`config.mk`:
```
export PLATFORM = ihp-sg13g2
export DESIGN_NAME = wb_regfile_sb_flat
export DESIGN_NICKNAME = d
export VERILOG_FILES = /design/src/rtl/mips_pkg.sv /design/src/rtl/wb_regfile_sb_if.sv /design/src/rtl/wb_regfile_sb_load_scoreboard.sv /design/src/rtl/wb_regfile_sb.sv /design/src/flat_wrapper.sv
export SDC_FILE = /design/constraint.sdc
export NUM_CORES = 2
export LEC_CHECK = 0
export BUFFER_PORTS_ARGS = -buffer_cell sg13g2_buf_2
export CORE_AREA = 18 18 620 623
export CTS_CLUSTER_DIAMETER = 80
export DETAILED_ROUTE_END_ITERATION = 8
export DIE_AREA = 0 0 638 641
export PLACE_DENSITY = 0.45
export REMOVE_ABC_BUFFERS = 1
export SETUP_SLACK_MARGIN = 0.15
export SKIP_LAST_GASP = 1
export SLEW_MARGIN = 25
export SYNTH_ARGS = -nofsm -noshare
export SYNTH_HDL_FRONTEND = slang
export SYNTH_HIERARCHICAL = 1
export SYNTH_SLANG_ARGS = --single-unit
```
`constraint.sdc`:
```
create_clock -name clk -period 61.4 [get_ports clk]
set_clock_uncertainty 0.2 [all_clocks]
set_input_delay 12.28 -clock clk [delete_from_list [all_inputs] [get_ports clk]]
set_output_delay 12.28 -clock clk [all_outputs]
set_load 0.05 [all_outputs]
```
`src/rtl/mips_pkg.sv`:
```
// rtl/mips_pkg.sv - shared widths, control-bit positions and types for the write-back slice
package mips_pkg;
    localparam int XLEN = 32;
    localparam int AW   = 5;
    localparam int NREG = 32;

    localparam int CS_REGWRITE = 2;
    localparam int CS_MEMTOREG = 1;
    localparam int CS_MEMWRITE = 0;

    typedef logic [AW-1:0]   reg_idx_t;
    typedef logic [XLEN-1:0] word_t;
endpackage

```
`src/rtl/wb_regfile_sb_if.sv`:
```
// rtl/wb_regfile_sb_if.sv - MEM/WB, decode read/hazard and forwarding signals of the write-back stage
interface wb_regfile_sb_if;
    import mips_pkg::*;

    word_t    Mem_Read_Data_WB;
    word_t    Reg_File_Data_WB;
    reg_idx_t wb_rd;
    logic [2:0] control_signals;
    reg_idx_t rs_addr;
    reg_idx_t rt_addr;
    word_t    rs_data;
    word_t    rt_data;
    logic     rs_busy;
    logic     rt_busy;
    logic     ld_issue;
    reg_idx_t ld_issue_rd;
    logic     flush;
    logic     wb_fwd_valid;
    reg_idx_t wb_fwd_rd;
    word_t    wb_fwd_data;

    modport master (
        output Mem_Read_Data_WB, Reg_File_Data_WB, wb_rd, control_signals,
        output rs_addr, rt_addr, ld_issue, ld_issue_rd, flush,
        input  rs_data, rt_data, rs_busy, rt_busy,
        input  wb_fwd_valid, wb_fwd_rd, wb_fwd_data
    );

    modport slave (
        input  Mem_Read_Data_WB, Reg_File_Data_WB, wb_rd, control_signals,
        input  rs_addr, rt_addr, ld_issue, ld_issue_rd, flush,
        output rs_data, rt_data, rs_busy, rt_busy,
        output wb_fwd_valid, wb_fwd_rd, wb_fwd_data
    );
endinterface

```
`src/rtl/wb_regfile_sb_load_scoreboard.sv`:
```
// rtl/wb_regfile_sb_load_scoreboard.sv - per-register outstanding-load bits and load-use busy flags
module load_scoreboard
    import mips_pkg::*;
(
    input  logic     clk,
    input  logic     rst,
    input  logic     ld_issue,
    input  reg_idx_t ld_issue_rd,
    input  logic     clr_en,
    input  reg_idx_t clr_rd,
    input  logic     flush,
    input  reg_idx_t rs_addr,
    input  reg_idx_t rt_addr,
    output logic     rs_busy,
    output logic     rt_busy
);
    logic [NREG-1:0] sb_q;
    logic [NREG-1:0] sb_d;

    // Order matters: set after clear so a newer load to the same index stays pending,
    // and flush last so it overrides both.
    always_comb begin
        sb_d = sb_q;
        if (clr_en) begin
            sb_d[clr_rd] = 1'b0;
        end
        if (ld_issue && (ld_issue_rd != '0)) begin
            sb_d[ld_issue_rd] = 1'b1;
        end
        if (flush) begin
            sb_d = '0;
        end
        sb_d[0] = 1'b0;
    end

    always_ff @(posedge clk or posedge rst) begin
        if (rst) begin
            sb_q <= '0;
        end else begin
            sb_q <= sb_d;
        end
    end

    // The load returning this cycle is already satisfiable via forwarding.
    assign rs_busy = sb_q[rs_addr] && !(clr_en && (clr_rd == rs_addr));
    assign rt_busy = sb_q[rt_addr] && !(clr_en && (clr_rd == rt_addr));
endmodule

```
`src/rtl/wb_regfile_sb.sv`:
```
// rtl/wb_regfile_sb.sv - write-back mux, 32x32 register file and load scoreboard; WB_BYPASS_EN enables read write-through
module wb_regfile_sb
    import mips_pkg::*;
(
    input  logic                  clk,
    input  logic                  rst,
    wb_regfile_sb_if.slave        bus
);
    word_t regs_q [NREG];
    word_t regs_d [NREG];
    word_t wb_data;
    logic  we;
    logic  memtoreg;
    logic  memwrite_unused;

    assign memtoreg        = bus.control_signals[CS_MEMTOREG];
    assign memwrite_unused = bus.control_signals[CS_MEMWRITE];
    assign wb_data         = memtoreg ? bus.Mem_Read_Data_WB : bus.Reg_File_Data_WB;
    assign we              = bus.control_signals[CS_REGWRITE] && (bus.wb_rd != '0);

    always_comb begin
        regs_d = regs_q;
        if (we) begin
            regs_d[bus.wb_rd] = wb_data;
        end
        regs_d[0] = '0;
    end

    always_ff @(posedge clk or posedge rst) begin
        if (rst) begin
            for (int i = 0; i < NREG; i++) begin
                regs_q[i] <= '0;
            end
        end else begin
            regs_q <= regs_d;
        end
    end

    // we already excludes index 0, so the bypass can never expose a value on r0.
    always_comb begin
        bus.rs_data = regs_q[bus.rs_addr];
        bus.rt_data = regs_q[bus.rt_addr];
`ifdef WB_BYPASS_EN
        if (we && (bus.rs_addr == bus.wb_rd)) begin
            bus.rs_data = wb_data;
        end
        if (we && (bus.rt_addr == bus.wb_rd)) begin
            bus.rt_data = wb_data;
        end
`endif
    end

    assign bus.wb_fwd_valid = we;
    assign bus.wb_fwd_rd    = bus.wb_rd;
    assign bus.wb_fwd_data  = wb_data;

    load_scoreboard u_sb (
        .clk         (clk),
        .rst         (rst),
        .ld_issue    (bus.ld_issue),
        .ld_issue_rd (bus.ld_issue_rd),
        .clr_en      (we && memtoreg),
        .clr_rd      (bus.wb_rd),
        .flush       (bus.flush),
        .rs_addr     (bus.rs_addr),
        .rt_addr     (bus.rt_addr),
        .rs_busy     (bus.rs_busy),
        .rt_busy     (bus.rt_busy)
    );
endmodule

```
`src/flat_wrapper.sv`:
```
// flat-port wrapper written by rule: the top's interface ports become plain ports
module wb_regfile_sb_flat import mips_pkg::*;
  (clk, rst, bus_Mem_Read_Data_WB, bus_Reg_File_Data_WB, bus_wb_rd, bus_control_signals, bus_rs_addr, bus_rt_addr, bus_ld_issue, bus_ld_issue_rd, bus_flush, bus_rs_data, bus_rt_data, bus_rs_busy, bus_rt_busy, bus_wb_fwd_valid, bus_wb_fwd_rd, bus_wb_fwd_data);
  wb_regfile_sb_if bus_i ();
  input  logic clk;
  input  logic rst;
  input wire logic [$bits(bus_i.Mem_Read_Data_WB)-1:0] bus_Mem_Read_Data_WB;
  input wire logic [$bits(bus_i.Reg_File_Data_WB)-1:0] bus_Reg_File_Data_WB;
  input wire logic [$bits(bus_i.wb_rd)-1:0] bus_wb_rd;
  input wire logic [$bits(bus_i.control_signals)-1:0] bus_control_signals;
  input wire logic [$bits(bus_i.rs_addr)-1:0] bus_rs_addr;
  input wire logic [$bits(bus_i.rt_addr)-1:0] bus_rt_addr;
  input wire logic [$bits(bus_i.ld_issue)-1:0] bus_ld_issue;
  input wire logic [$bits(bus_i.ld_issue_rd)-1:0] bus_ld_issue_rd;
  input wire logic [$bits(bus_i.flush)-1:0] bus_flush;
  output wire logic [$bits(bus_i.rs_data)-1:0] bus_rs_data;
  output wire logic [$bits(bus_i.rt_data)-1:0] bus_rt_data;
  output wire logic [$bits(bus_i.rs_busy)-1:0] bus_rs_busy;
  output wire logic [$bits(bus_i.rt_busy)-1:0] bus_rt_busy;
  output wire logic [$bits(bus_i.wb_fwd_valid)-1:0] bus_wb_fwd_valid;
  output wire logic [$bits(bus_i.wb_fwd_rd)-1:0] bus_wb_fwd_rd;
  output wire logic [$bits(bus_i.wb_fwd_data)-1:0] bus_wb_fwd_data;
  assign bus_i.Mem_Read_Data_WB = bus_Mem_Read_Data_WB;
  assign bus_i.Reg_File_Data_WB = bus_Reg_File_Data_WB;
  assign bus_i.wb_rd = bus_wb_rd;
  assign bus_i.control_signals = bus_control_signals;
  assign bus_i.rs_addr = bus_rs_addr;
  assign bus_i.rt_addr = bus_rt_addr;
  assign bus_i.ld_issue = bus_ld_issue;
  assign bus_i.ld_issue_rd = bus_ld_issue_rd;
  assign bus_i.flush = bus_flush;
  assign bus_rs_data = bus_i.rs_data;
  assign bus_rt_data = bus_i.rt_data;
  assign bus_rs_busy = bus_i.rs_busy;
  assign bus_rt_busy = bus_i.rt_busy;
  assign bus_wb_fwd_valid = bus_i.wb_fwd_valid;
  assign bus_wb_fwd_rd = bus_i.wb_fwd_rd;
  assign bus_wb_fwd_data = bus_i.wb_fwd_data;
  wb_regfile_sb u_core (.clk(clk), .rst(rst), .bus(bus_i));
endmodule
```
Word-level counts from Yosys, hierarchy flattened
Cells that the tools add are included.
{"block": "word_totals", "reg_bits": 1023, "output_inout_bits": 104, "wordCells": 85}
{"block": "op_classes", "n_lt_le_gt_ge": 10, "eq_ne": 2, "muxes": 21, "n_bitwise": 6, "n_reduce_logical": 14}
{"op": "$bwmux W1024", "n": 1}
{"op": "$bmux W32 S5", "n": 2}
{"op": "$mux W32", "n": 9}
{"op": "$demux W32 S5", "n": 1}
{"op": "$and A32 B32 Y32", "n": 1}
{"op": "$not A32 Y32", "n": 1}
{"op": "$or A32 B32 Y32", "n": 1}
{"op": "$lt A5 B6 Y1 const B", "n": 4}
{"op": "$ge A6 B6 Y1 const B", "n": 3}
{"op": "$not A5 Y6", "n": 3}
{"op": "$bmux W1 S5", "n": 2}
{"op": "$demux W1 S5", "n": 2}
{"op": "$eq A5 B5 Y1", "n": 2}
{"op": "$ge A5 B1 Y1 const B", "n": 2}
{"op": "$logic_and A1 B1 Y1", "n": 10}
{"op": "$reduce_bool A5 Y1", "n": 2}
{"op": "$lt A6 B1 Y1 const B", "n": 1}
{"op": "$mux W1", "n": 4}
{"op": "$logic_not A1 Y1", "n": 2}

Logic depth before layout (Yosys ltp)
{"block": "depth", "depth_word": 10, "depth_mapped": 9, "ltp_nobuf": 8}

By module
The synthesis kept the hierarchy.
{"mod": "wb_regfile_sb", "instances": 1, "cells_each": 4709, "area_per_inst_um2": 104037.2, "seq_area_each_um2": 48596.9}
{"mod": "load_scoreboard", "instances": 1, "cells_each": 257, "area_per_inst_um2": 4064.0, "seq_area_each_um2": 1518.7}

Least setup slack after synthesis
OpenSTA, ideal clock, no wires.
{"block": "synth_path", "path_type": "input port to output port", "start": "input bus_wb_rd[2]", "end": "output bus_rs_busy", "arrival_ps": 13542, "t_required_ps": 48920, "path_slack_ps": 35378, "cell_stages": 7, "path_buffers": 1, "path_cell_list": "buf_16 > nor3_2 > a21oi_1 > and2_1 > nand3_1 > o21ai_1 > nor3_1"}
{"block": "synth_via", "elab_chain_cells": 6, "elab_cells_between_ends": 7}
{"item": "start, declared", "line_no": "flat_wrapper.sv:9", "source": "input wire logic [$bits(bus_i.wb_rd)-1:0] bus_wb_rd;"}
{"item": "$reduce_bool A5 Y1", "line_no": "wb_regfile_sb.sv:19", "source": "assign we = bus.control_signals[CS_REGWRITE] && (bus.wb_rd != '0);"}
{"item": "$logic_and A1 B1 Y1", "line_no": "wb_regfile_sb.sv:19"}
{"item": "net bus_wb_fwd_valid", "line_no": "flat_wrapper.sv:20", "source": "output wire logic [$bits(bus_i.wb_fwd_valid)-1:0] bus_wb_fwd_valid;"}
{"item": "$logic_and A1 B1 Y1", "line_no": "wb_regfile_sb.sv:62", "source": ".clr_en (we && memtoreg),"}
{"item": "$logic_and A1 B1 Y1", "line_no": "wb_regfile_sb_load_scoreboard.sv:45", "source": "assign rs_busy = sb_q[rs_addr] && !(clr_en && (clr_rd == rs_addr));"}
{"item": "$logic_not A1 Y1", "line_no": "wb_regfile_sb_load_scoreboard.sv:45"}
{"item": "$logic_and A1 B1 Y1", "line_no": "wb_regfile_sb_load_scoreboard.sv:45"}
{"item": "end, declared", "line_no": "flat_wrapper.sv:18", "source": "output wire logic [$bits(bus_i.rs_busy)-1:0] bus_rs_busy;"}
The timed path passes the listed nets, and every way through them passes these cells.

Final worst setup path
{"block": "layout_path", "start": "input bus_rt_addr[0]", "end": "output bus_rt_data[8]"}
{"block": "layout_via", "elab_chain_cells": 4}
{"item": "start, declared", "line_no": "flat_wrapper.sv:12", "source": "input wire logic [$bits(bus_i.rt_addr)-1:0] bus_rt_addr;"}
{"item": "$not A5 Y6 (implied by the code)", "line_no": "wb_regfile_sb.sv:42", "source": "bus.rt_data = regs_q[bus.rt_addr];"}
{"item": "$bmux W32 S5", "line_no": "wb_regfile_sb.sv:42"}
{"item": "$mux W32 (implied by the code) (2 in a row)", "line_no": "wb_regfile_sb.sv:42"}
{"item": "end, declared", "line_no": "flat_wrapper.sv:17", "source": "output wire logic [$bits(bus_i.rt_data)-1:0] bus_rt_data;"}
No other way between the ends. The select of a mux whose other input is x is not followed.

==> flow_summary.json <==
{
  "status": "finished with violations",
  "violations": "max-fanout violations",
  "hpwl_um": 205000,
  "drt-pass1-iter-count": 8,
  "period_share": 0.462,
  "max-clock-path-buffers": 4,
  "finalSetupTns_ps": 0,
  "sw_frac_of_total": 0.209,
  "p_leak_uw": 16.3,
  "gp_congestion": 0.463,
  "nWellTaps": 0,
  "drt-wirelength-per-cell_um": 47.3,
  "die_area_mm2": 0.409,
  "crit_path_start": "bus_rt_addr[0]",
  "layout_commonest_cell": "dfrbpq_1",
  "die_x_um": 638,
  "p_total_uw": 2160,
  "report.final.hold_viol_count": 0,
  "clk_latency_ps": 420,
  "design.core.area_mm2": 0.361,
  "final-instance-count-excl-fill": 5667,
  "dieHeight_um": 641,
  "finalSetupViolCount": 0,
  "vias_per_cell": 7.34,
  "drt-initial-drc-count": 2078,
  "cts.clk_slew.worst_paths_ps": 20,
  "ys_warn_count": 5,
  "hp-class": "flip-flop to flip-flop",
  "dpl.cell_count": 5459,
  "cts_resized": 0,
  "required_ps": 48920,
  "synth.area.mux_share": 0.209,
  "rsz0062_at_grt": "no",
  "synth_xor_area_frac": 0.00134,
  "powerDensity_mw_per_mm2": 19.2,
  "fillCellCount": 23310,
  "slew_headroom": 0.571,
  "critPathKind": "primary input to output port",
  "p_comb_frac": 0.143,
  "io-pin-count": 195,
  "htreeDepth": 5,
  "crit_path_end_kind": "output port",
  "cts_num_sinks": 1023,
  "drv_fanout": 2,
  "layout_common_cells": "dfrbpq_1, buf_1, a21oi_1",
  "clockRootBuffer": "buf_16",
  "synth_top_area_frac": 0.464,
  "start_util": 0.299,
  "r2r_start": "u_core/u_sb/sb_q[10]",
  "hold_start": "u_core/regs_q[407]",
  "syn-cell-area_mm2": 0.108,
  "synth-compound-area-share": 0.114,
  "drive_above_1_share": 0.0860,
  "synth_area_leaders": "dfrbpq_1, mux4_1, a21oi_1",
  "synth.distinct_cells": 33,
  "p_int_uw": 1690,
  "p_sw_uw": 453,
  "tritoncts": "done",
  "synth.avg_cell_area_um2": 21.8,
  "grt-ovfl-total": 0,
  "grt_pass1_vias": 43772,
  "critPathMaxFanout": 8,
  "nets": 5734,
  "synth.ff_latch_count": 1023,
  "rrSetupSlack_ps": 60690,
  "worstSetupStartpointType": "primary input",
  "seq_area_frac_synth": 0.464,
  "holdBufCountCts": 0,
  "arrival_ps": 15910,
  "worst_pin_slew_ps": 1080,
  "peakVddDrop_mv": 0.863,
  "antenna_left": 0,
  "min_period_ps": 28390,
  "fp-row-count": 159,
  "postRouteWirelength_um": 268000,
  "io_buffers": 193,
  "cts_setup_buffers": 0,
  "synthCells": 4966,
  "yosys.area_share.simple": 0.0927,
  "drv_slew": 0,
  "yosysTopAreaCell": "dfrbpq_1",
  "syn_to_final_growth_pct": 3.97,
  "synth_comb_area_leader": "multiplexers",
  "antenna_found_initial": 3,
  "max_cap_viol_count": 0,
  "track_usage": 0.0820,
  "p_clk_frac": 0.320,
  "fmax_mhz": 35.2,
  "power_frac_seq": 0.537,
  "via_count": 41588,
  "grt_pass1_wl_um": 380000,
  "cts_made_buffers": 182,
  "grt_max_degree": 17,
  "drc": 0
}
-- worst paths after layout --
| check | endpoint | cells past startpoint |
|---|---|---|
| setup reg to reg | u_core/u_sb/sb_q[10] | 2 |
| max in group asynchronous | u_core/regs_q[210] | 11 |
| hold reg to reg | u_core/regs_q[407] | 2 |
| setup / recovery | bus_rt_data[8] | 14 |
| min in group asynchronous | u_core/regs_q[334] | 2 |
| hold / removal | u_core/regs_q[407] | 2 |
-- flip-flops by register name, indices dropped and copies added (netlist names) --
name and cells:
u_core/regs_q 992, u_core/u_sb/sb_q 31
-- Yosys cell counts, drive strengths merged --
cell type,count
nand2,342
a22oi,116
nor4,6
nor3,10
nand2b,28
or2,5
nand3b,7
nor2,842
nor2b,52
dfrbpq,1023
xor2,8
inv,68
mux2,177
a21oi,888
a221oi,29
and2,9
xnor2,2
and3,2
buf,573
nand3,10
o21ai,259
mux4,510
-- layer usage --
metal	share of wire	global-route usage	vias to the layer above	routed length, µm
Metal1	-	-	20616	-
Metal2	0.51	0.186	20533	136000
Metal3	0.48	0.144	433	129000
Metal4	0.011	0.000526	6	2930
Metal5	0.000067	0	-	18
-- cell type report --
type | instances | area (µm²) | share of cell area
repair buffers | 1066 | 8090 | 0.0719
inverters | 68 | 370 | 0.00329
clock inverters | 17 | 111 | 0.000985
multi-input cells | 3302 | 45100 | 0.401
clock buffers | 190 | 8600 | 0.0765
diodes | 1 | 5.44 | 0.0000484
flip-flops and latches | 1023 | 50100 | 0.446
-- logic make-up (layout without fill, tap and decap cells) --
kind of cell | Yosys count | in the layout
xor+xnor | 10 | 10
flops | 1023 | 1023
compound gates | 1292 | 1292
other cells | 0 | 1
simple gates | 1313 | 1313
buf+inv | 641 | 1341
mux | 687 | 687
-- power groups by stage --
stage          Combinational [µW]  Sequential (µW)  Clock, µW
4_1_cts                       312             1160        680
3_3_place_gp                  308             1170          0
2_1_floorplan                 217             1210          0
5_1_grt                       340             1180        706
6_report                      310             1160        691
3_5_place_dp                  311             1170          0
-- worst max-delay path: stages --
cell and delay (ps):
buf_2 180, buf_1 280, buf_1 310, buf_1 360
buf_1 370, buf_1 270, buf_1 240, buf_1 310
buf_1 400, mux4_1 330, mux2_1 140, a22oi_1 100
nand2_1 150, buf_2 180
-- stage by stage --
| stage | worst slack, ps | utilization | instance area, µm² | hold WS, ps |
|---|---|---|---|---|
| after global placement | 32880 | 0.287 | 104000 | 82.0 |
| final | 33010 | 0.311 | 112000 | 94.0 |
| after floorplan | 32100 | - | 95600 | 71.7 |
| after global routing | 32740 | 0.311 | 112000 | 109 |
| after CTS | 32910 | 0.311 | 112000 | 95.2 |
| after detailed placement | 32890 | 0.287 | 104000 | 88.5 |
Note: power is estimated with default switching activity, not from simulation.
